This design was run with modified .lib files in place of the original ASAP7 PDK's. Gate delays, capacitances and power were changed (see the excerpt below), so these are not the results of the original ASAP7. The PDK's .lef, .gds and wire RC files are unchanged.

<file path="config.mk">
export PLATFORM = asap7
export DESIGN_NAME = spi_reg_bank
export DESIGN_NICKNAME = d
export VERILOG_FILES = /design/src/rtl/spi_reg_pkg.sv /design/src/rtl/sync_edge_detect.sv /design/src/rtl/spi_reg_bank.sv
export SDC_FILE = /design/constraint.sdc
export NUM_CORES = 1
export LEC_CHECK = 0
export BUFFER_PORTS_ARGS = -buffer_cell BUFx2_ASAP7_75t_R
export CAP_MARGIN = 20
export CORE_ASPECT_RATIO = 1.5
export CORE_MARGIN = 0.5
export CORE_UTILIZATION = 55
export CORNER = TC
export DETAILED_ROUTE_END_ITERATION = 8
export PLACE_DENSITY = 0.75
export SYNTH_ARGS = -nofsm -noshare
export SYNTH_HDL_FRONTEND = slang
export SYNTH_SLANG_ARGS = --single-unit
export TC_NLDM_LIB_FILES = /design/modified/asap7sc7p5t_AO_RVT_TT_nldm_211120.lib /design/modified/asap7sc7p5t_INVBUF_RVT_TT_nldm_220122.lib /design/modified/asap7sc7p5t_OA_RVT_TT_nldm_211120.lib /design/modified/asap7sc7p5t_SIMPLE_RVT_TT_nldm_211120.lib /design/modified/asap7sc7p5t_SEQ_RVT_TT_nldm_220123.lib
</file>
<file path="constraint.sdc">
# times in ps, capacitances in fF
create_clock -name clk -period 300 [get_ports clk]
set_input_delay 15 -clock clk [delete_from_list [all_inputs] [get_ports clk]]
set_output_delay 15 -clock clk [all_outputs]
set_load 1 [all_outputs]
</file>
<file path="src/rtl/spi_reg_pkg.sv">
// Shared constants, frame layout and FSM state type for the SPI register bank.
// Addresses of the control registers that feed the PWM stage.
package spi_reg_pkg;

    localparam int NUM_REGS   = 5;
    localparam int ADDR_W     = 7;
    localparam int DATA_W     = 8;
    localparam int FRAME_BITS = 1 + ADDR_W + DATA_W;
    localparam int CNT_W      = 5;

    // The counter stops one past a full frame so long frames stay distinguishable.
    localparam logic [CNT_W-1:0] CNT_FULL = CNT_W'(FRAME_BITS);
    localparam logic [CNT_W-1:0] CNT_SAT  = CNT_W'(FRAME_BITS + 1);

    localparam logic [ADDR_W-1:0] ADDR_EN_OUT_LO = 7'd0;
    localparam logic [ADDR_W-1:0] ADDR_EN_OUT_HI = 7'd1;
    localparam logic [ADDR_W-1:0] ADDR_EN_PWM_LO = 7'd2;
    localparam logic [ADDR_W-1:0] ADDR_EN_PWM_HI = 7'd3;
    localparam logic [ADDR_W-1:0] ADDR_DUTY      = 7'd4;

    typedef enum logic [1:0] {
        WAIT_IDLE = 2'd0,
        IDLE      = 2'd1,
        SHIFT     = 2'd2
    } state_t;

endpackage

</file>
<file path="src/rtl/sync_edge_detect.sv">
// One-cycle delay of an already-synchronized level, with rise/fall pulses.
// RESET_VAL is the idle level of the line so reset release does not fake an edge.
module sync_edge_detect #(
    parameter logic RESET_VAL = 1'b0
) (
    input  logic clk,
    input  logic rst,
    input  logic din,
    output logic rise,
    output logic fall
);

    logic din_d;

    always_ff @(posedge clk) begin
        if (rst) begin
            din_d <= RESET_VAL;
        end else begin
            din_d <= din;
        end
    end

    assign rise = din & ~din_d;
    assign fall = ~din & din_d;

endmodule

</file>
<file path="src/rtl/spi_reg_bank.sv">
// Write-only SPI mode-0 target: deserializes 16-bit frames and commits them
// into a small bank of 8-bit control registers for the PWM stage.
module spi_reg_bank
    import spi_reg_pkg::*;
(
    input  logic                       clk,
    input  logic                       rst,
    input  logic                       sclk,
    input  logic                       copi,
    input  logic                       ncs,
    output logic [NUM_REGS*DATA_W-1:0] regs,
    output logic                       wr_strobe,
    output logic [ADDR_W-1:0]          wr_addr,
    output logic                       frame_err
);

    state_t                  state;
    state_t                  state_next;
    logic [CNT_W-1:0]        bit_cnt;
    logic [CNT_W-1:0]        bit_cnt_next;
    logic [FRAME_BITS-1:0]   shift_q;
    logic [FRAME_BITS-1:0]   shift_next;
    logic [DATA_W-1:0]       reg_q [NUM_REGS];

    logic sclk_rise;
    logic sclk_fall_unused;
    logic ncs_rise;
    logic ncs_fall;
    logic commit;
    logic discard;

    logic              frame_rw;
    logic [ADDR_W-1:0] frame_addr;
    logic [DATA_W-1:0] frame_data;
    logic              addr_ok;

    sync_edge_detect #(.RESET_VAL(1'b0)) u_sclk_edge (
        .clk  (clk),
        .rst  (rst),
        .din  (sclk),
        .rise (sclk_rise),
        .fall (sclk_fall_unused)
    );

    sync_edge_detect #(.RESET_VAL(1'b1)) u_ncs_edge (
        .clk  (clk),
        .rst  (rst),
        .din  (ncs),
        .rise (ncs_rise),
        .fall (ncs_fall)
    );

    assign frame_rw   = shift_q[FRAME_BITS-1];
    assign frame_addr = shift_q[FRAME_BITS-2 -: ADDR_W];
    assign frame_data = shift_q[DATA_W-1:0];
    assign addr_ok    = (frame_addr < ADDR_W'(NUM_REGS));

    // ncs_rise is tested before sclk_rise so a coincident clock edge is dropped.
    always_comb begin
        state_next   = state;
        bit_cnt_next = bit_cnt;
        shift_next   = shift_q;
        commit       = 1'b0;
        discard      = 1'b0;
        case (state)
            WAIT_IDLE: begin
                if (ncs) begin
                    state_next = IDLE;
                end
            end
            IDLE: begin
                if (ncs_fall) begin
                    state_next   = SHIFT;
                    bit_cnt_next = '0;
                    shift_next   = '0;
                end
            end
            SHIFT: begin
                if (ncs_rise) begin
                    state_next = IDLE;
                    if ((bit_cnt != CNT_FULL) || !addr_ok) begin
                        discard = 1'b1;
                    end else if (frame_rw) begin
                        commit = 1'b1;
                    end
                end else if (sclk_rise && !ncs) begin
                    shift_next = {shift_q[FRAME_BITS-2:0], copi};
                    if (bit_cnt != CNT_SAT) begin
                        bit_cnt_next = bit_cnt + 1'b1;
                    end
                end
            end
            default: begin
                state_next = WAIT_IDLE;
            end
        endcase
    end

    always_ff @(posedge clk) begin
        if (rst) begin
            state     <= WAIT_IDLE;
            bit_cnt   <= '0;
            shift_q   <= '0;
            wr_strobe <= 1'b0;
            frame_err <= 1'b0;
            wr_addr   <= '0;
            for (int k = 0; k < NUM_REGS; k++) begin
                reg_q[k] <= '0;
            end
        end else begin
            state     <= state_next;
            bit_cnt   <= bit_cnt_next;
            shift_q   <= shift_next;
            wr_strobe <= commit;
            frame_err <= discard;
            if (commit) begin
                wr_addr <= frame_addr;
                for (int k = 0; k < NUM_REGS; k++) begin
                    if (frame_addr == ADDR_W'(k)) begin
                        reg_q[k] <= frame_data;
                    end
                end
            end
        end
    end

    for (genvar g = 0; g < NUM_REGS; g++) begin : g_flat
        assign regs[g*DATA_W +: DATA_W] = reg_q[g];
    end

endmodule

</file>
<file path="asap7_excerpts/config.mk">
# Excerpt of asap7/config.mk
# A value set with ?= is a default, which the design's own settings replace.
export DONT_USE_CELLS          = *x1p*_ASAP7* *xp*_ASAP7*
export DONT_USE_CELLS          += SDF* ICG*
export IO_PLACER_H             ?= M4
export IO_PLACER_V             ?= M5
export MIN_ROUTING_LAYER       ?= M2
export MIN_CLK_ROUTING_LAYER   ?= M4
export MAX_ROUTING_LAYER       ?= M7
</file>
<file path="asap7_excerpts/tech.lef">
# Excerpt of asap7/lef/asap7_tech_1x_201209.lef
LAYER M1
  TYPE ROUTING ;
  DIRECTION VERTICAL ;
  PITCH 0.036 ;
  WIDTH 0.018 ;
END M1
LAYER M2
  TYPE ROUTING ;
  DIRECTION HORIZONTAL ;
  WIDTH 0.018 ;
  PITCH 0.045 0.036 ;
END M2
LAYER M3
  TYPE ROUTING ;
  DIRECTION VERTICAL ;
  PITCH 0.036 ;
  WIDTH 0.018 ;
END M3
LAYER M4
  TYPE ROUTING ;
  DIRECTION HORIZONTAL ;
  PITCH 0.048 ;
  WIDTH 0.024 ;
END M4
LAYER M5
  TYPE ROUTING ;
  DIRECTION VERTICAL ;
  PITCH 0.048 ;
  WIDTH 0.024 ;
END M5
LAYER M6
  TYPE ROUTING ;
  DIRECTION HORIZONTAL ;
  PITCH 0.064 ;
  WIDTH 0.032 ;
END M6
LAYER M7
  TYPE ROUTING ;
  DIRECTION VERTICAL ;
  PITCH 0.064 ;
  WIDTH 0.032 ;
  TYPE ROUTING ;
  DIRECTION VERTICAL ;
END M7
# Excerpt of asap7/lef/asap7sc7p5t_28_R_1x_220121a.lef
SITE asap7sc7p5t
  CLASS CORE ;
  SIZE 0.054 BY 0.270 ;
END asap7sc7p5t
</file>
<file path="asap7_excerpts/setRC.tcl">
# Excerpt of asap7/setRC.tcl
# Resistance in kohm and capacitance in fF, per um of wire. Final timing uses extracted values instead.
set_layer_rc -layer M2 -resistance 4.62311E-02 -capacitance 1.84542E-01
set_layer_rc -layer M3 -resistance 3.63251E-02 -capacitance 1.53955E-01
set_layer_rc -layer M4 -resistance 2.03083E-02 -capacitance 1.89434E-01
set_layer_rc -layer M5 -resistance 1.93005E-02 -capacitance 1.71593E-01
set_layer_rc -layer M6 -resistance 1.18619E-02 -capacitance 1.76146E-01
set_layer_rc -layer M7 -resistance 1.25311E-02 -capacitance 1.47030E-01
set_wire_rc -signal -resistance 3.23151E-02 -capacitance 1.73323E-01
set_wire_rc -clock -resistance 5.13971E-02 -capacitance 1.44549E-01
</file>
<file path="asap7_excerpts/modified/cells.lib">
/* modified .lib (not the original values) */
/* An excerpt, not the whole library; the values are the modified ones that the flow read. It holds,
   for a selection of cell families, the type with the most total area after synthesis of run 1. It
   also covers part of the worst setup path after synthesis of run 1. Delay tables are given for
   some arcs of that path, cut to the rows and columns near its slews and loads. Where several
   tables fit an arc's edges, the slowest sets its delay; tables that set no delay on this path are
   left out. The other tables are samples, cut to their first index points. All files have the units
   and conditions of the first. Other cells, attributes and tables are omitted. */
/* /design/modified/asap7sc7p5t_AO_RVT_TT_nldm_211120.lib (modified) */
library (asap7sc7p5t_AO_RVT_TT_nldm_211120) {
  delay_model : table_lookup;
  capacitive_load_unit (1,ff);
  leakage_power_unit : "1pW";
  time_unit : "1ps";
  voltage_unit : "1V";
  nom_voltage : 0.7;
  lu_table_template (delay_template_7x7_x1) {
    variable_1 : input_net_transition;
    variable_2 : total_output_net_capacitance;
  }
  cell (AO21x1_ASAP7_75t_R) {
    area : 0.08748;
    leakage_power () {
      value : 124.973;
    }
    pin (Y) {
      direction : output;
      function : "(A1 * A2) + (B)";
      max_capacitance : 46.08;
      timing () {
        related_pin : "B";
        timing_sense : positive_unate;
        timing_type : combinational;
        when : "(!A1 * A2)";
        cell_fall (delay_template_7x7_x1) {
          index_1 ("5, 10, 20, 40");
          index_2 ("0.72, 1.44, 2.88");
          values ( \
            "16.8561, 19.3276, 23.5936", \
            "17.8673, 20.339, 24.6025", \
            "19.9401, 22.3954, 26.6658", \
            "23.4428, 25.9808, 30.3207" \
          );
        }
      }
    }
    pin (A1) {
      direction : input;
      capacitance : 0.706152;
    }
    pin (A2) {
      direction : input;
      capacitance : 0.723925;
    }
    pin (B) {
      direction : input;
      capacitance : 0.724836;
    }
  }
}
/* /design/modified/asap7sc7p5t_INVBUF_RVT_TT_nldm_220122.lib (modified) */
library (asap7sc7p5t_INVBUF_RVT_TT_nldm_211120) {
  lu_table_template (delay_template_7x7_x1) {
    variable_1 : input_net_transition;
    variable_2 : total_output_net_capacitance;
  }
  power_lut_template (power_template_7x7_x1) {
    variable_1 : input_transition_time;
    variable_2 : total_output_net_capacitance;
  }
  cell (BUFx2_ASAP7_75t_R) {
    area : 0.0729;
    leakage_power () {
      value : 111.869;
    }
    pin (Y) {
      direction : output;
      function : "A";
      max_capacitance : 92.16;
    }
    pin (A) {
      direction : input;
      capacitance : 0.641135;
    }
  }
  cell (BUFx4f_ASAP7_75t_R) {
    area : 0.11664;
    pin (Y) {
      direction : output;
      function : "A";
      max_capacitance : 184.32;
      timing () {
        related_pin : "A";
        timing_sense : positive_unate;
        timing_type : combinational;
        cell_rise (delay_template_7x7_x1) {
          index_1 ("10, 20, 40");
          index_2 ("5.76, 11.52");
          values ( \
            "13.9534, 17.885", \
            "16.0761, 19.9842", \
            "19.4631, 23.4209" \
          );
        }
      }
    }
    pin (A) {
      direction : input;
      capacitance : 1.20503;
    }
  }
  cell (INVx1_ASAP7_75t_R) {
    area : 0.04374;
    leakage_power () {
      value : 82.3657;
    }
    pin (Y) {
      direction : output;
      function : "!A";
      max_capacitance : 46.08;
      timing () {
        related_pin : "A";
        timing_sense : negative_unate;
        timing_type : combinational;
        cell_rise (delay_template_7x7_x1) {
          index_1 ("10, 20, 40");
          index_2 ("0.72, 1.44, 2.88, 5.76");
          values ( \
            "5.4806, 7.31802, 10.9071, 18.1049", \
            "7.30372, 9.61922, 13.3337, 20.4482", \
            "9.88464, 13.0401, 17.7887, 25.176" \
          );
        }
      }
      internal_power () {
        related_pin : "A";
        rise_power (power_template_7x7_x1) {
          index_1 ("5, 10, 20");
          index_2 ("0.72, 1.44, 2.88");
          values ( \
            "0.14346, 0.147213, 0.149749", \
            "0.13716, 0.140701, 0.141785", \
            "0.134951, 0.137189, 0.141639" \
          );
        }
      }
    }
    pin (A) {
      direction : input;
      capacitance : 0.836903;
    }
  }
}
/* /design/modified/asap7sc7p5t_OA_RVT_TT_nldm_211120.lib (modified) */
library (asap7sc7p5t_OA_RVT_TT_nldm_211120) {
  lu_table_template (delay_template_7x7_x1) {
    variable_1 : input_net_transition;
    variable_2 : total_output_net_capacitance;
  }
  cell (OA211x2_ASAP7_75t_R) {
    area : 0.11664;
    leakage_power () {
      value : 185.382;
    }
    pin (Y) {
      direction : output;
      function : "(A1 * B * C) + (A2 * B * C)";
      max_capacitance : 92.16;
      timing () {
        related_pin : "A1";
        timing_sense : positive_unate;
        timing_type : combinational;
        cell_rise (delay_template_7x7_x1) {
          index_1 ("5, 10, 20");
          index_2 ("1.44, 2.88, 5.76");
          values ( \
            "15.6295, 18.1169, 22.2698", \
            "16.4666, 18.9571, 23.1051", \
            "18.3055, 20.7869, 24.9227" \
          );
        }
      }
    }
    pin (A1) {
      direction : input;
      capacitance : 0.522258;
    }
    pin (A2) {
      direction : input;
      capacitance : 0.553092;
    }
    pin (B) {
      direction : input;
      capacitance : 0.421379;
    }
    pin (C) {
      direction : input;
      capacitance : 0.432766;
    }
  }
}
/* /design/modified/asap7sc7p5t_SIMPLE_RVT_TT_nldm_211120.lib (modified) */
library (asap7sc7p5t_SIMPLE_RVT_TT_nldm_211120) {
  lu_table_template (delay_template_7x7_x1) {
    variable_1 : input_net_transition;
    variable_2 : total_output_net_capacitance;
  }
  power_lut_template (power_template_7x7_x1) {
    variable_1 : input_transition_time;
    variable_2 : total_output_net_capacitance;
  }
  cell (AND4x1_ASAP7_75t_R) {
    area : 0.10206;
    leakage_power () {
      value : 70.0171;
    }
    pin (Y) {
      direction : output;
      function : "(A * B * C * D)";
      max_capacitance : 46.08;
    }
    pin (A) {
      direction : input;
      capacitance : 0.868145;
    }
    pin (B) {
      direction : input;
      capacitance : 0.806681;
    }
    pin (C) {
      direction : input;
      capacitance : 0.801984;
    }
    pin (D) {
      direction : input;
      capacitance : 0.828957;
    }
  }
  cell (AND5x1_ASAP7_75t_R) {
    area : 0.11664;
    pin (Y) {
      direction : output;
      function : "(A * B * C * D * E)";
      max_capacitance : 368.64;
      timing () {
        related_pin : "A";
        timing_sense : positive_unate;
        timing_type : combinational;
        cell_rise (delay_template_7x7_x1) {
          index_1 ("10, 20, 40");
          index_2 ("5.76, 11.52");
          values ( \
            "38.76, 54.9875", \
            "40.3523, 56.6028", \
            "44.0361, 60.2977" \
          );
        }
      }
    }
    pin (A) {
      direction : input;
      capacitance : 0.752563;
    }
    pin (B) {
      direction : input;
      capacitance : 0.682787;
    }
    pin (C) {
      direction : input;
      capacitance : 0.681432;
    }
    pin (D) {
      direction : input;
      capacitance : 0.683533;
    }
    pin (E) {
      direction : input;
      capacitance : 0.737335;
    }
  }
  cell (NAND2x1_ASAP7_75t_R) {
    area : 0.08748;
    leakage_power () {
      value : 86.6737;
    }
    pin (Y) {
      direction : output;
      function : "(!A) + (!B)";
      max_capacitance : 46.08;
      timing () {
        related_pin : "A";
        timing_sense : negative_unate;
        timing_type : combinational;
        cell_rise (delay_template_7x7_x1) {
          index_1 ("5, 10");
          index_2 ("0.72, 1.44, 2.88");
          values ( \
            "6.33003, 8.13819, 11.6649", \
            "7.37642, 9.24394, 12.7589" \
          );
        }
      }
    }
    pin (A) {
      direction : input;
      capacitance : 1.00008;
    }
    pin (B) {
      direction : input;
      capacitance : 1.00023;
    }
  }
  cell (NOR3x1_ASAP7_75t_R) {
    area : 0.16038;
    leakage_power () {
      value : 81.5068;
    }
    pin (Y) {
      direction : output;
      function : "(!A * !B * !C)";
      max_capacitance : 46.08;
      timing () {
        related_pin : "C";
        timing_sense : negative_unate;
        timing_type : combinational;
        cell_fall (delay_template_7x7_x1) {
          index_1 ("10, 20, 40");
          index_2 ("0.72, 1.44");
          values ( \
            "10.7331, 12.8066", \
            "13.4896, 15.5825", \
            "18.1831, 20.7522" \
          );
        }
      }
      internal_power () {
        related_pin : "C";
        rise_power (power_template_7x7_x1) {
          index_1 ("5, 10");
          index_2 ("0.72, 1.44, 2.88");
          values ( \
            "0.399335, 0.399908, 0.401268", \
            "0.397317, 0.398702, 0.3996" \
          );
        }
      }
    }
    pin (A) {
      direction : input;
      capacitance : 1.57901;
    }
    pin (B) {
      direction : input;
      capacitance : 1.53385;
    }
    pin (C) {
      direction : input;
      capacitance : 1.48224;
    }
  }
  cell (OR5x1_ASAP7_75t_R) {
    area : 0.11664;
    leakage_power () {
      value : 99.8687;
    }
    pin (Y) {
      direction : output;
      function : "(A) + (B) + (C) + (D) + (E)";
      max_capacitance : 46.08;
      timing () {
        related_pin : "A";
        timing_sense : positive_unate;
        timing_type : combinational;
        cell_rise (delay_template_7x7_x1) {
          index_1 ("5, 10, 20");
          index_2 ("0.72, 1.44");
          values ( \
            "16.3759, 19.5802", \
            "18.0902, 21.2692", \
            "21.3667, 24.5219" \
          );
        }
      }
    }
    pin (A) {
      direction : input;
      capacitance : 0.495995;
    }
    pin (B) {
      direction : input;
      capacitance : 0.45088;
    }
    pin (C) {
      direction : input;
      capacitance : 0.449286;
    }
    pin (D) {
      direction : input;
      capacitance : 0.449891;
    }
    pin (E) {
      direction : input;
      capacitance : 0.485706;
    }
  }
}
/* /design/modified/asap7sc7p5t_SEQ_RVT_TT_nldm_220123.lib (modified) */
library (asap7sc7p5t_SEQ_RVT_TT_nldm_220123) {
  lu_table_template (delay_template_7x7) {
    variable_1 : input_net_transition;
    variable_2 : total_output_net_capacitance;
  }
  power_lut_template (passive_power_template_7x1) {
    variable_1 : input_transition_time;
  }
  cell (DFFHQNx1_ASAP7_75t_R) {
    area : 0.2916;
    leakage_power () {
      value : 300.955;
    }
    pin (QN) {
      direction : output;
      function : "IQN";
      max_capacitance : 46.08;
      timing () {
        related_pin : "CLK";
        timing_sense : non_unate;
        timing_type : rising_edge;
        cell_fall (delay_template_7x7) {
          index_1 ("5, 10");
          index_2 ("1.44, 2.88, 5.76");
          values ( \
            "32.4026, 37.7247, 45.6776", \
            "33.5146, 38.8372, 46.7903" \
          );
        }
      }
    }
    pin (CLK) {
      direction : input;
      capacitance : 0.52221;
      internal_power () {
        when : "(!D * !QN)";
        fall_power (passive_power_template_7x1) {
          index_1 ("5, 10, 20");
          values ( \
            "0.447593, 0.444916, 0.440315" \
          );
        }
      }
    }
    pin (D) {
      direction : input;
      capacitance : 0.614704;
    }
    ff (IQN,IQNN) {
      clocked_on : "CLK";
      next_state : "!D";
    }
  }
}
</file>
# results with the modified .lib
After elaboration in Yosys (flattened, before gate mapping):

Memory sizes are Yosys's and may differ from the RTL's.
Index checks and enable logic that the tools add are counted.

* add/subtract/negate cells: 1
* $mul: 0
* divide/modulo/power cells: 0
* $lt $le $gt $ge: 1
* eq/ne operators: 14
* shift operators: 0
* mux-type cells: 45
* bitwise gates (word level): 13
* reductions and logical operators: 11

Operator list (number)
* 16-bit 2-to-1 mux: 3
* 8-bit 2-to-1 mux: 5
* 16-bit one-hot mux with 2 select lines: 1
* 1-bit 2-to-1 mux: 27
* 5-bit 2-to-1 mux: 4
* 7-bit by 2-bit == test with 1-bit output, second input constant: 2
* 2-bit inequality test, second input constant: 6
* 5-bit inequality test, second input constant: 2
* 5-bit one-hot mux with 2 select lines: 1
* 7-bit by 1-bit == test with 1-bit output, second input constant: 1
* 7-bit by 3-bit == test with 1-bit output, second input constant: 1
* 7-bit zero test: 1
* 7-bit by 3-bit < comparator with 1-bit output, second input constant: 1
* 2-bit 2-to-1 mux: 3
* 2-bit one-hot mux with 3 select lines: 1
* 5-bit by 1-bit adder with 5-bit output, second input constant: 1
* 1-bit NOT: 5
* 1-bit OR: 5
* 5-bit AND reduction: 1
* 4-bit AND reduction: 1
* 1-bit bitwise AND: 3
* 3-bit AND reduction: 1
* 3-bit OR reduction: 1
* 2-bit by 1-bit == test with 1-bit output, second input constant: 1
* 6 further kinds: 7

* register bits after elaboration: 34
* bits in latches: 0
* bits in writable memories: 40
* ROM bits: 0
* input port bits: 5
* memories kept: 1

Memory list
* reg_q: depth 5, width 8, rd ports 5, clocked after Yosys merged registers in 0, wr ports 5, RTL line spi_reg_bank.sv:23 `logic [DATA_W-1:0] reg_q [NUM_REGS];`

Depth between registers and ports, before layout:

Gate-level depths: netlist of run 1.

* word-level depth: 10
* depth in mapped cells: 8
* mapped depth without buffers: 5

By module:

Synthesis of run 1 repeated with hierarchy kept, for this count alone.

* cell total of the unflattened synthesis: 332
* area, all modules: 44.877 µm²

Modules (own cells, without submodules)
* spi_reg_bank: times used 1, cells an instance 323, area an instance 43.638 µm², seq. area each 20.995 µm²
* sync_edge_detect at u_ncs_edge: times used 1, cells an instance 4, area an instance 0.642 µm², seq. area each 0.292 µm²
* sync_edge_detect at u_sclk_edge: times used 1, cells an instance 5, area an instance 0.598 µm², seq. area each 0.292 µm²

Least setup slack after synthesis of run 1:

No wires, ideal clock.

* path type: register to register
* from: reg state[1]
* to: mem reg_q[0][7]
* library setup time: 3.5 ps
* arrival time: 194.2 ps
* data required time: 296.5 ps
* path slack: 102.4 ps
* stages on the path, launching flop included: 7
* path through: DFFHQNx1 INVx1 AND5x1 AND5x2 BUFx4f NOR3x1 AO21x1

RTL lines
* from (decl): RTL line spi_reg_bank.sv:17 `state_t state;`
* from (signal assigned): RTL line spi_reg_bank.sv:111 `state <= state_next;`
* to (decl): RTL line spi_reg_bank.sv:23

The excerpt's cells in the synthesized netlist of run 1:

Instances and area
* DFFHQNx1: number 74, area 21.578 µm²
* NOR3x1: number 32, area 5.132 µm²
* INVx1: number 73, area 3.193 µm²
* AO21x1: number 33, area 2.887 µm²
* OR5x1: number 15, area 1.750 µm²
* OA211x2: number 14, area 1.633 µm²
* AND4x1: number 12, area 1.225 µm²
* BUFx2: number 15, area 1.094 µm²
* NAND2x1: number 11, area 0.962 µm²
* AND5x1: number 2, area 0.233 µm²
* BUFx4f: number 2, area 0.233 µm²
* other types (19): number 88, area 10.002 µm²
* all cells: number 371, area 49.922 µm²

Cell delays on the worst setup path before layout of run 1:

No wires, ideal clock.

* path type: register to register
* clock arrival at the launching flip-flop: 0.0 ps

Arcs
* DFFHQNx1: arc CLK to QN, transitions rise to fall, input slew 0.0 ps, load capacitance 5.43 fF, arc delay 43.6 ps
* INVx1: arc A to Y, transitions fall to rise, input slew 32.7 ps, load capacitance 2.60 fF, arc delay 15.3 ps
* AND5x1: arc A to Y, transitions rise to rise, input slew 18.9 ps, load capacitance 5.75 fF, arc delay 40.2 ps
* AND5x2: arc C to Y, transitions rise to rise, input slew 40.8 ps, load capacitance 9.69 fF, arc delay 44.2 ps
* BUFx4f: arc A to Y, transitions rise to rise, input slew 35.7 ps, load capacitance 8.50 fF, arc delay 20.6 ps
* NOR3x1: arc C to Y, transitions rise to fall, input slew 15.0 ps, load capacitance 0.72 fF, arc delay 12.1 ps
* AO21x1: arc B to Y, transitions fall to fall, input slew 13.0 ps, load capacitance 0.61 fF, arc delay 18.1 ps

* arrival time: 194.2 ps
* data required time: 296.5 ps
* path slack: 102.4 ps

# results with the modified .lib
==> impl_results.md, run 1 <==
- Status: complete, no violations
- Number of remaining DRC errors: 0
- Synth cell types: 30
- Leak: 57.9 nW
- # rows: 43
- Total track usage: a little under a tenth
- Root Driver: BUFx4
- WP data required: about 340 ps
- Num ports: 54
- Post-Layout Cell Count: 506
- Layout area overhead: 11.7%
- Fin. Hold Viols: 0
- Number of DRC markers in iteration 0: 54
- Final period util: 81.5%
- CTS clk-pin slew, worst paths: 16 ps
- CTS Hold Buffers Added: 1
- Syn avg cell area: 0.135 µm²
- Place WS: 61.3 ps
- Wire length per cell: 1.56 µm
- # resized after CTS: 0
- Die Wd: 8.78 µm
- Routability cong.: 0.529
- TNS Setup: 0 ps
- Remaining Overflow, GRT: 0
- Maxcap violations: 0
- Register area share after synthesis: a little over two fifths
- Inserted Clock Buffers: 9
- Gate count of the mapped netlist: ~370
- Clock tree buffer depth: 2
- Synthesized area: 49.9 µm²
- Vias in the first global route: 3066
- Fin nets: 420
- Core ar.: roughly 90 µm²
- Share of cells above drive strength 1: 30.7%
- Slew Limit Fails: 0
- Clk_skew: 3.03 ps
- Drt first pass iters: 4
- Min Tclk post-route: 245 ps
- Slew Limit Headroom: 63.0%
- Final Worst Setup Slack: 55.4 ps
- Diode count: 0
- RSZ-0062 raised after global routing: no
- Setup violations, final: 0
- Worst-margin pin slew: 118 ps
- Die ar.: approximately 110 µm²
- DIE HEIGHT: 12.7 µm
- Worst EP arrival: approximately 280 ps
- Max VDD drop: 2590 µV
- PortBufs: 53
- Clk sinks: 74
- First-pass GRT wire length: between 1000 and 1500 µm
- Synthesized net count: approximately 380
- Inst Count DP: 488
- Remaining antenna violation count: 0
- Fmax: 4090 MHz
- Worst hold path class: in2reg
- Largest net degree at the start of global routing: 55
- Util after Layout: 62.2%
- Crit Path Class: reg2reg
- Detailed Place HPWL: 579 µm
- Number of vias per cell: 6.35
- Total wire length: roughly 790 µm
- Postcts setup bufs: 0
- Vias: 3215
- Skew-Pair Late Insertion Delay: 41 ps
- H-tree depth: 3
- Crit-path max FO: 19
- Worst Setup Start Kind: flip-flop
- Crit end category: flip-flop
- Starting Density: 55.7%
- PD cells: 7820 mW/mm²
- Register bit total from synthesis: 74
- Synthesis Warnings: 1
- CTS tree: built
## cells by family after synthesis
logic type	Yosys count	synth area share [%]
compound gates	74	14.8
buf+inv	100	12.4
flops	74	43.2
simple gates	123	29.6
## routing by layer
metal  track usage (%)  routed length (µm)
M5                3.52                  25
M3                20.0                 435
M7                   0                   0
M4                2.94                  51
M6                   0                   0
M2                18.8                 279
## Yosys cell counts (all sizes together)
| cell | number | area, µm² |
|---|---|---|
| OAI21 | 4 | 0.467 |
| AND5 | 5 | 1.11 |
| AO21 | 37 | 3.30 |
| NOR3 | 32 | 5.13 |
| NOR2 | 17 | 1.49 |
| AND3 | 3 | 0.262 |
| AOI21 | 3 | 0.350 |
| OR5 | 16 | 1.88 |
| NAND3 | 2 | 0.321 |
| INV | 73 | 3.19 |
| AND4 | 16 | 1.69 |
| AND2 | 8 | 0.758 |
| OA21 | 16 | 1.63 |
| OR3 | 9 | 0.787 |
| OR4 | 1 | 0.102 |
| BUF | 27 | 3.02 |
| OR2 | 3 | 0.262 |
| NAND2 | 11 | 0.962 |
| OA211 | 14 | 1.63 |
| DFFHQN | 74 | 21.6 |
## report_power, final
group | total (mW) | internal (mW) | switching, mW | leakage, nW
combinational | 0.0225 | 0.00464 | 0.0179 | 34.6
sequential | 0.231 | 0.229 | 0.00195 | 21.2
clock | 0.182 | 0.0719 | 0.110 | 2.06
## path summary, 6_finish.rpt
kind	start	end	cells after the start	slack (ps)
setup / recovery	state[1]$_SDFFE_PP0P_	reg_q[0][3]$_DFFE_PP_	6	55
hold / removal	sclk	u_sclk_edge.din_d$_SDFF_PP0_	4	11
setup reg to reg	state[1]$_SDFFE_PP0P_	reg_q[0][3]$_DFFE_PP_	6	55
hold reg to reg	bit_cnt[1]$_SDFFE_PP0P_	bit_cnt[1]$_SDFFE_PP0P_	1	40
## layout by cell type, fill, tap and decap left out, types with 12 or more instances in the layout
cell type and count:
DFFHQNx1 74, AND4x1 12, OR5x1 15, NOR2x1 17, AO21x1 33, BUFx2 55
OA211x2 14, OA21x2 16, NOR3x1 32, INVx1 73
## state kept, by name, indices dropped and copies added, names as in the netlist
| register | count |
|---|---|
| reg_q | 40 |
| shift_q | 16 |
| wr_addr | 7 |
| bit_cnt | 5 |
| state | 2 |
| frame_err | 1 |
| u_ncs_edge.din_d | 1 |
| u_sclk_edge.din_d | 1 |
| wr_strobe | 1 |
## through the flow
stage	hold WS (ps)	cell area, µm²	power [mW]
floorplan	19.4	49.9	0.260
global placement	33.6	53.8	0.261
detailed placement	33.8	53.8	0.261
CTS	0.312	55.7	0.438
global route	9.63	55.8	0.448
finish	11.3	55.8	0.436
## layout make-up
class                   instances  area (µm²)
fillers                       493        33.9
repair buffers                 60        4.51
multi-input cells             197        22.1
clock inverters                 4       0.248
inverters                      73        3.19
flip-flops and latches         74        21.6
well taps                      86        2.51
clock buffers                  12        1.59
## worst max-delay path, stage by stage (launching register included)
cell,delay (ps)
DFFHQNx1,32
BUFx3,20
INVx1,14
AND5x1,65
AND5x2,62
NOR3x1,23
AO21x1,21
(Power assumes the default switching activity.)
==> run 2: changes to the inputs <==
- ABC_AREA: default -> 1
- PLACE_DENSITY: 0.75 -> 0.74
- clock period: 300 -> 240 ps (I/O delays scaled with it)
# results with the modified .lib
==> run 2 against run 1 <==
Core utilization rose by 1.0 points. Wire length increased by 9.7%. Sequential share of layout area is 5.6 points lower. Combinational power increased to 5.8 times the previous value. Total power grew 49%. Global-route usage fell by 0.35 points. Flip-flop and latch count unchanged. Largest cell class unchanged. Clock power increased by 3%. Die area grew 15%. Clock skew fell by 0.41 ps. Synthesized cell count is 32% higher. Maximum frequency up 17%.
==> impl_results.md, run 2 <==
- Register bit total from synthesis: 74 (unchanged)
- Register area share after synthesis: 37.0% (-6.2 points)
- Ys flop type: DFFHQNx1
- Commonest non-fill, non-tap cell in the layout: INVx1
- Crit-path leading delay family: simple AND/OR/NAND/NOR gates
- Layout area overhead: 11.9%
- Die ar.: 128 µm² (+15%)
- Fin nets: 548 (+30%)
- Fin. Hold Viols: 0 (unchanged)
- M2 usage: 17.2% (-1.6 points)
- Biggest register: reg_q
- Drt first pass iters: 2 (-2)
- Reg-to-reg slack, setup: 32 ps (-24 ps)
- Clock tree buffer depth: 2 (unchanged)
- Skew-Pair Late Insertion Delay: 40 ps (about the same)
- Diode count: 0 (unchanged)
- First-pass GRT wire length: 1460 µm (+8.6%)
- Core ar.: 103 µm² (+15%)
- RSZ-0062 raised after global routing: no
- Inst Count DP: 617 (+26%)
- Starting Density: 56.5% (+0.77 points)
- DIE HEIGHT: 13.6 µm (+7.4%)
- Synth cell types: 24 (-20%)
- Biggest regs: reg_q (40), shift_q (16), wr_addr (7)
- Clk_skew: 2.62 ps (-0.414 ps)
- Slowest stage delay, CP: 50 ps (-14 ps)
- Critical-path cell list: NAND2x2 -> INVx1 -> NAND2x1 -> NOR2x1 -> NAND3x2 -> INVx2 -> NAND2x2 -> BUFx6f -> OAI21x1 -> NAND2x2 -> INVx2
- Worst hold margin: 2.76 ps (-8.51 ps)
- Inserted Clock Buffers: 9 (unchanged)
- Number of DRC markers in iteration 0: 30 (-44%)
- Fmax: 4800 MHz (+17%)
- Remaining Overflow, GRT: 0 (unchanged)
- Synthesis Warnings: 1 (unchanged)
- Vias in the first global route: 3492 (+14%)
- Crit-path max FO: 15 (-4)
- Most frequent cell after synthesis: INVx1
- Wire length per cell: 1.36 µm (-13%)
- Buf+Inv Stages, Crit Path: 4 (+2)
- Status: complete, no violations
- Synthesized net count: 495 (+32%)
- TNS Setup: 0 ps (unchanged)
- Crit Path Class: reg2reg
- Number of remaining DRC errors: 0 (unchanged)
- Final Worst Setup Slack: 31.7 ps (-23.7 ps)
- Slew Limit Fails: 0 (unchanged)
- Post-Layout Cell Count: 639 (+26%)
- M3 GRT Util: 20.1% (+0.097 points)
- Clk sinks: 74 (unchanged)
- Detailed Place HPWL: 667 µm (+15%)
- Worst-margin pin slew: 104 ps (-14.8 ps)
- Maxcap violations: 0 (unchanged)
- Worst Setup Start Kind: flip-flop
- Num ports: 54 (unchanged)
- Synth async-reset ratio: 0% (unchanged)
- Remaining antenna violation count: 0 (unchanged)
- Largest net degree at the start of global routing: 39 (-29%)
- # rows: 46 (+7.0%)
- WP data required: 278 ps (-59 ps)
- Gate count of the mapped netlist: 490 (+32%)
- Root Driver: BUFx4
- Vias: 3589 (+12%)
- Place WS: 38.3 ps (-22.9 ps)
- Crit end category: flip-flop
- Number of vias per cell: 5.62 (-12%)
- Worst path depth: 11 (+5)
- Largest cells by area after synthesis: DFFHQNx1 37%, NAND2x1 13%, OAI21x1 13%
- Leak: 59.5 nW (+2.7%)
- Slew Limit Headroom: 67.7% (+4.6 points)
- CTS tree: built
- Util after Layout: 63.2% (+1.0 points)
- Most frequent cells after synthesis: 108 x INVx1, 85 x NAND2x1, 74 x DFFHQNx1, 63 x OAI21x1, 36 x NAND2x2
- Design area: 65.3 µm² (+17%)
- Share of cells above drive strength 1: 31.1% (+0.36 points)
- M4 Track Usage GR: 2.19% (-0.75 points)
- Setup violations, final: 0 (unchanged)
- Overall Power: 0.649 mW (+49%)
- Most frequent cells in the layout: 108 x INVx1, 85 x NAND2x1, 74 x DFFHQNx1
- CTS clk-pin slew, worst paths: 15 ps (about the same)
- Synthesized area: 58.3 µm² (+17%)
- GRT busiest layer: M3
- Crit-path slowest cell: DFFHQNx1
- Total track usage: 8.99% (-0.35 points)
- Dpl cell area: 63.5 µm² (+18%)
- H-tree depth: 3 (unchanged)
- Most Frequent Cell on Critical Path: NAND2x2
- Max VDD drop: 3060 µV (+18%)
- PortBufs: 53 (unchanged)
- Reg2reg path depth: 11 (+5)
- Die Wd: 9.41 µm (+7.2%)
- Hold-critical path depth: 4 (unchanged)
- Worst hold path class: in2reg
- # resized after CTS: 0 (unchanged)
- Worst EP arrival: 246 ps (-36 ps)
- Final period util: 86.8% (+5.3 points)
- Largest register FFs: 40 (unchanged)
- Total wire length: 868 µm (+9.7%)
- Synth area leader: DFFHQNx1
- PD cells: 9950 mW/mm² (+27%)
- Syn avg cell area: 0.119 µm² (-12%)
- Routability cong.: 0.534 (+0.83%)
- Synth top area share: 37.0% (-6.2 points)
- Min Tclk post-route: 208 ps (-36.3 ps)
==> run 2: metal layers <==
metal | wire length [µm] | up-vias
M1 | - | 1550
M3 | 478 | 117
M6 | 0 | 0
M4 | 39 | 46
M7 | 0 | -
M5 | 39 | 0
M2 | 310 | 1876
==> run 2: final timing paths <==
| kind | endpoint | start |
|---|---|---|
| setup / recovery | reg_q[0][37]$_DFFE_PP_ | bit_cnt[0]$_SDFFE_PP0P_ |
| hold / removal | bit_cnt[2]$_SDFFE_PP0P_ | rst |
| setup reg to reg | reg_q[0][37]$_DFFE_PP_ | bit_cnt[0]$_SDFFE_PP0P_ |
| hold reg to reg | wr_addr[3]$_SDFFE_PP0P_ | wr_addr[3]$_SDFFE_PP0P_ |
==> run 2: kinds of logic after synthesis <==
| kind of cell | share of synthesized area (%) |
|---|---|
| buf+inv | 14.9 |
| simple gates | 29.8 |
| flops | 37.0 |
| compound gates | 18.2 |
==> run 2: worst reg2reg max path: stages (launching register included) <==
cell	delay (ps)
DFFHQNx1	50
NAND2x2	15
INVx1	8
NAND2x1	8
NOR2x1	15
NAND3x2	21
INVx2	15
NAND2x2	23
BUFx6f	26
OAI21x1	13
NAND2x2	9
INVx2	4
==> run 2: where the power goes <==
group	internal (mW)	switching [mW]
clock network	0.0568	0.132
registers	0.302	0.0296
logic	0.0447	0.0852
total	0.403	0.246
==> run 2: what timing repair did <==
item                                   4_1_cts  5_1_grt
hold buffers                                 7        0
endpoints found under the hold margin        4        0
setup buffers                                0        0
==> run 2: final cells by class <==
cell class              instances  area (µm²)
repair buffers                 68        5.19
clock buffers                  11        1.06
inverters                     135        6.49
multi-input cells             255        28.0
clock inverters                 4       0.233
flip-flops and latches         74        21.6
fillers                       611        38.0
well taps                      92        2.68
==> run 3: changes to the inputs <==
- PLACE_DENSITY: 0.74 -> 0.88
# results with the modified .lib
==> run 3 against run 2 <==
Cell area grew 0.80%. Flip-flop and latch count stayed put. Sequential power hardly changed. Via count fell by 0.56%. Critical path depth stayed put. Register-to-register slack worse by 11 ps. Final cell count unchanged. Core utilization grew 0.51 points.
==> impl_results.md, run 3 (same netlist as run 2, synthesis figures left out) <==
- RSZ-0062 raised after global routing: no
- Max VDD drop: 3230 µV (+5.7%)
- CTS tree: built
- Final period util: 91.4% (+4.7 points)
- Die ar.: 128 µm² (unchanged)
- Total track usage: 8.94% (-0.057 points)
- Wire length per cell: 1.34 µm (-1.5%)
- Drt first pass iters: 4 (+2)
- Crit Path Class: reg2reg
- Net switching power: 0.273 mW (+11%)
- Number of DRC markers in iteration 0: 78 (+160%)
- Starting Density: 56.5% (unchanged)
- Vias in the first global route: 3595 (+2.9%)
- Worst-margin pin slew: 106 ps (+2.59 ps)
- Crit-path max FO: 14 (-1)
- Seq pwr share: 46.2% (-4.8 points)
- Num ports: 54 (unchanged)
- Skew-Pair Late Insertion Delay: 42 ps (+2 ps)
- Clk sinks: 74 (unchanged)
- Total wire length: 855 µm (-1.5%)
- Maxcap violations: 0 (unchanged)
- Slew Limit Headroom: 66.8% (-0.81 points)
- Design area: 65.8 µm² (+0.80%)
- Multi-input gate area: 28.0 µm² (unchanged)
- Final Worst Setup Slack: 20.5 ps (-11.2 ps)
- Leak: 60.4 nW (+1.5%)
- Inst Count DP: 615 (-0.32%)
- Fill count: 535 (-12%)
- Clock share of power: 35.5% (+6.5 points)
- Slew Limit Fails: 0 (unchanged)
- CTS Hold Buffers Added: 8 (+1)
- Combinational group share of total power: 18.2% (-1.8 points)
- Number of remaining DRC errors: 0 (unchanged)
- Status: complete, no violations
- Diode count: 0 (unchanged)
- PortBufs: 53 (unchanged)
- Share of cells above drive strength 1: 31.1% (unchanged)
- Sw Ratio: 38.3% (+0.33 points)
- Largest net degree at the start of global routing: 39 (unchanged)
- Min Tclk post-route: 219 ps (+11.2 ps)
- Biggest regs: reg_q (40), shift_q (16), wr_addr (7)
- # resized after CTS: 0 (unchanged)
- Util after Layout: 63.7% (+0.51 points)
- Number of vias per cell: 5.59 (-0.56%)
- Core ar.: 103 µm² (unchanged)
- Largest register FFs: 40 (unchanged)
- CTS clk-pin slew, worst paths: 18 ps (+2 ps)
- First-pass GRT wire length: 1470 µm (+0.82%)
- Routability cong.: 0.539 (+1.1%)
- Worst Setup Start Kind: flip-flop
- Crit end category: flip-flop
- WP data required: 280 ps (+2 ps)
- Inserted Clock Buffers: 9 (unchanged)
- Clk_skew: 3.34 ps (+0.720 ps)
- Commonest non-fill, non-tap cell in the layout: INVx1
- Fin. Hold Viols: 0 (unchanged)
- Setup violations, final: 0 (unchanged)
- Most frequent cells in the layout: 108 x INVx1, 85 x NAND2x1, 74 x DFFHQNx1
- Dpl cell area: 63.2 µm² (-0.37%)
- Worst hold margin: 5.81 ps (+3.05 ps)
- Die Wd: 9.41 µm (unchanged)
- Clock tree buffer depth: 2 (unchanged)
- Root Driver: BUFx4
- Fin nets: 547 (-0.18%)
- Vias: 3569 (-0.56%)
- Layout area overhead: 12.8%
- Biggest register: reg_q
- # rows: 46 (unchanged)
- Worst hold path class: in2reg
- Remaining antenna violation count: 0 (unchanged)
- Sequential cell area: 21.6 µm² (unchanged)
- Detailed Place HPWL: 677 µm (+1.5%)
- M3 GRT Util: 20.7% (+0.59 points)
- PD cells: 10900 mW/mm² (+9.0%)
- Fmax: 4560 MHz (-5.1%)
- DIE HEIGHT: 13.6 µm (unchanged)
- M2 usage: 16.2% (-1.0 points)
- Remaining Overflow, GRT: 0 (unchanged)
- Cell-internal power: 0.441 mW (+9.3%)
- H-tree depth: 3 (unchanged)
- Post-Layout Cell Count: 639 (unchanged)
- GRT busiest layer: M3
- Place WS: 23.4 ps (-14.9 ps)
- TNS Setup: 0 ps (unchanged)
- Overall Power: 0.714 mW (+9.9%)
- M4 Track Usage GR: 2.51% (+0.32 points)
- Postcts setup bufs: 0 (unchanged)
- Worst EP arrival: 259 ps (+13 ps)
## run 3: cell type report
| cell class | count | area share (%) |
|---|---|---|
| Timing Repair Buffer | 67 | 7.65 |
| Multi-Input combinational cell | 255 | 42.6 |
| Sequential cell | 74 | 32.8 |
| Tap cell | 92 | 4.08 |
| Clock inverter | 5 | 0.643 |
| Inverter | 135 | 9.86 |
| Clock buffer | 11 | 2.37 |
## run 3: power groups by stage
stage	clock network [mW]	registers [mW]	logic [mW]
floorplan	0	0.329	0.119
global placement	0	0.339	0.127
detailed placement	0	0.340	0.129
CTS	0.258	0.330	0.131
global route	0.268	0.331	0.137
finish	0.254	0.330	0.130
## run 3: final timing paths
| check | cells past startpoint | start | endpoint | slack (ps) |
|---|---|---|---|---|
| min reg2reg | 2 | wr_addr[3]$_SDFFE_PP0P_ | wr_addr[3]$_SDFFE_PP0P_ | 39 |
| min | 4 | sclk | u_sclk_edge.din_d$_SDFF_PP0_ | 6 |
| max | 11 | bit_cnt[0]$_SDFFE_PP0P_ | reg_q[0][21]$_DFFE_PP_ | 21 |
| max reg2reg | 11 | bit_cnt[0]$_SDFFE_PP0P_ | reg_q[0][21]$_DFFE_PP_ | 21 |
## run 3: metal layers
| metal | vias up | wire (µm) | part of all wire, % |
|---|---|---|---|
| M1 | 1549 | - | - |
| M2 | 1851 | 287 | 34 |
| M3 | 118 | 487 | 57 |
| M4 | 51 | 42 | 4.9 |
| M5 | 0 | 37 | 4.3 |
| M6 | 0 | 0 | 0 |
| M7 | - | 0 | 0 |
## run 3: worst max-delay path, cell delays in order, from the launching register on
cell      delay [ps]
DFFHQNx1          51
NAND2x2           15
INVx1              8
NAND2x1            8
NOR2x1            15
NAND3x2           28
INVx2             16
NAND2x2           22
BUFx3             28
OAI21x1            9
NAND2x1            8
INVx1              5
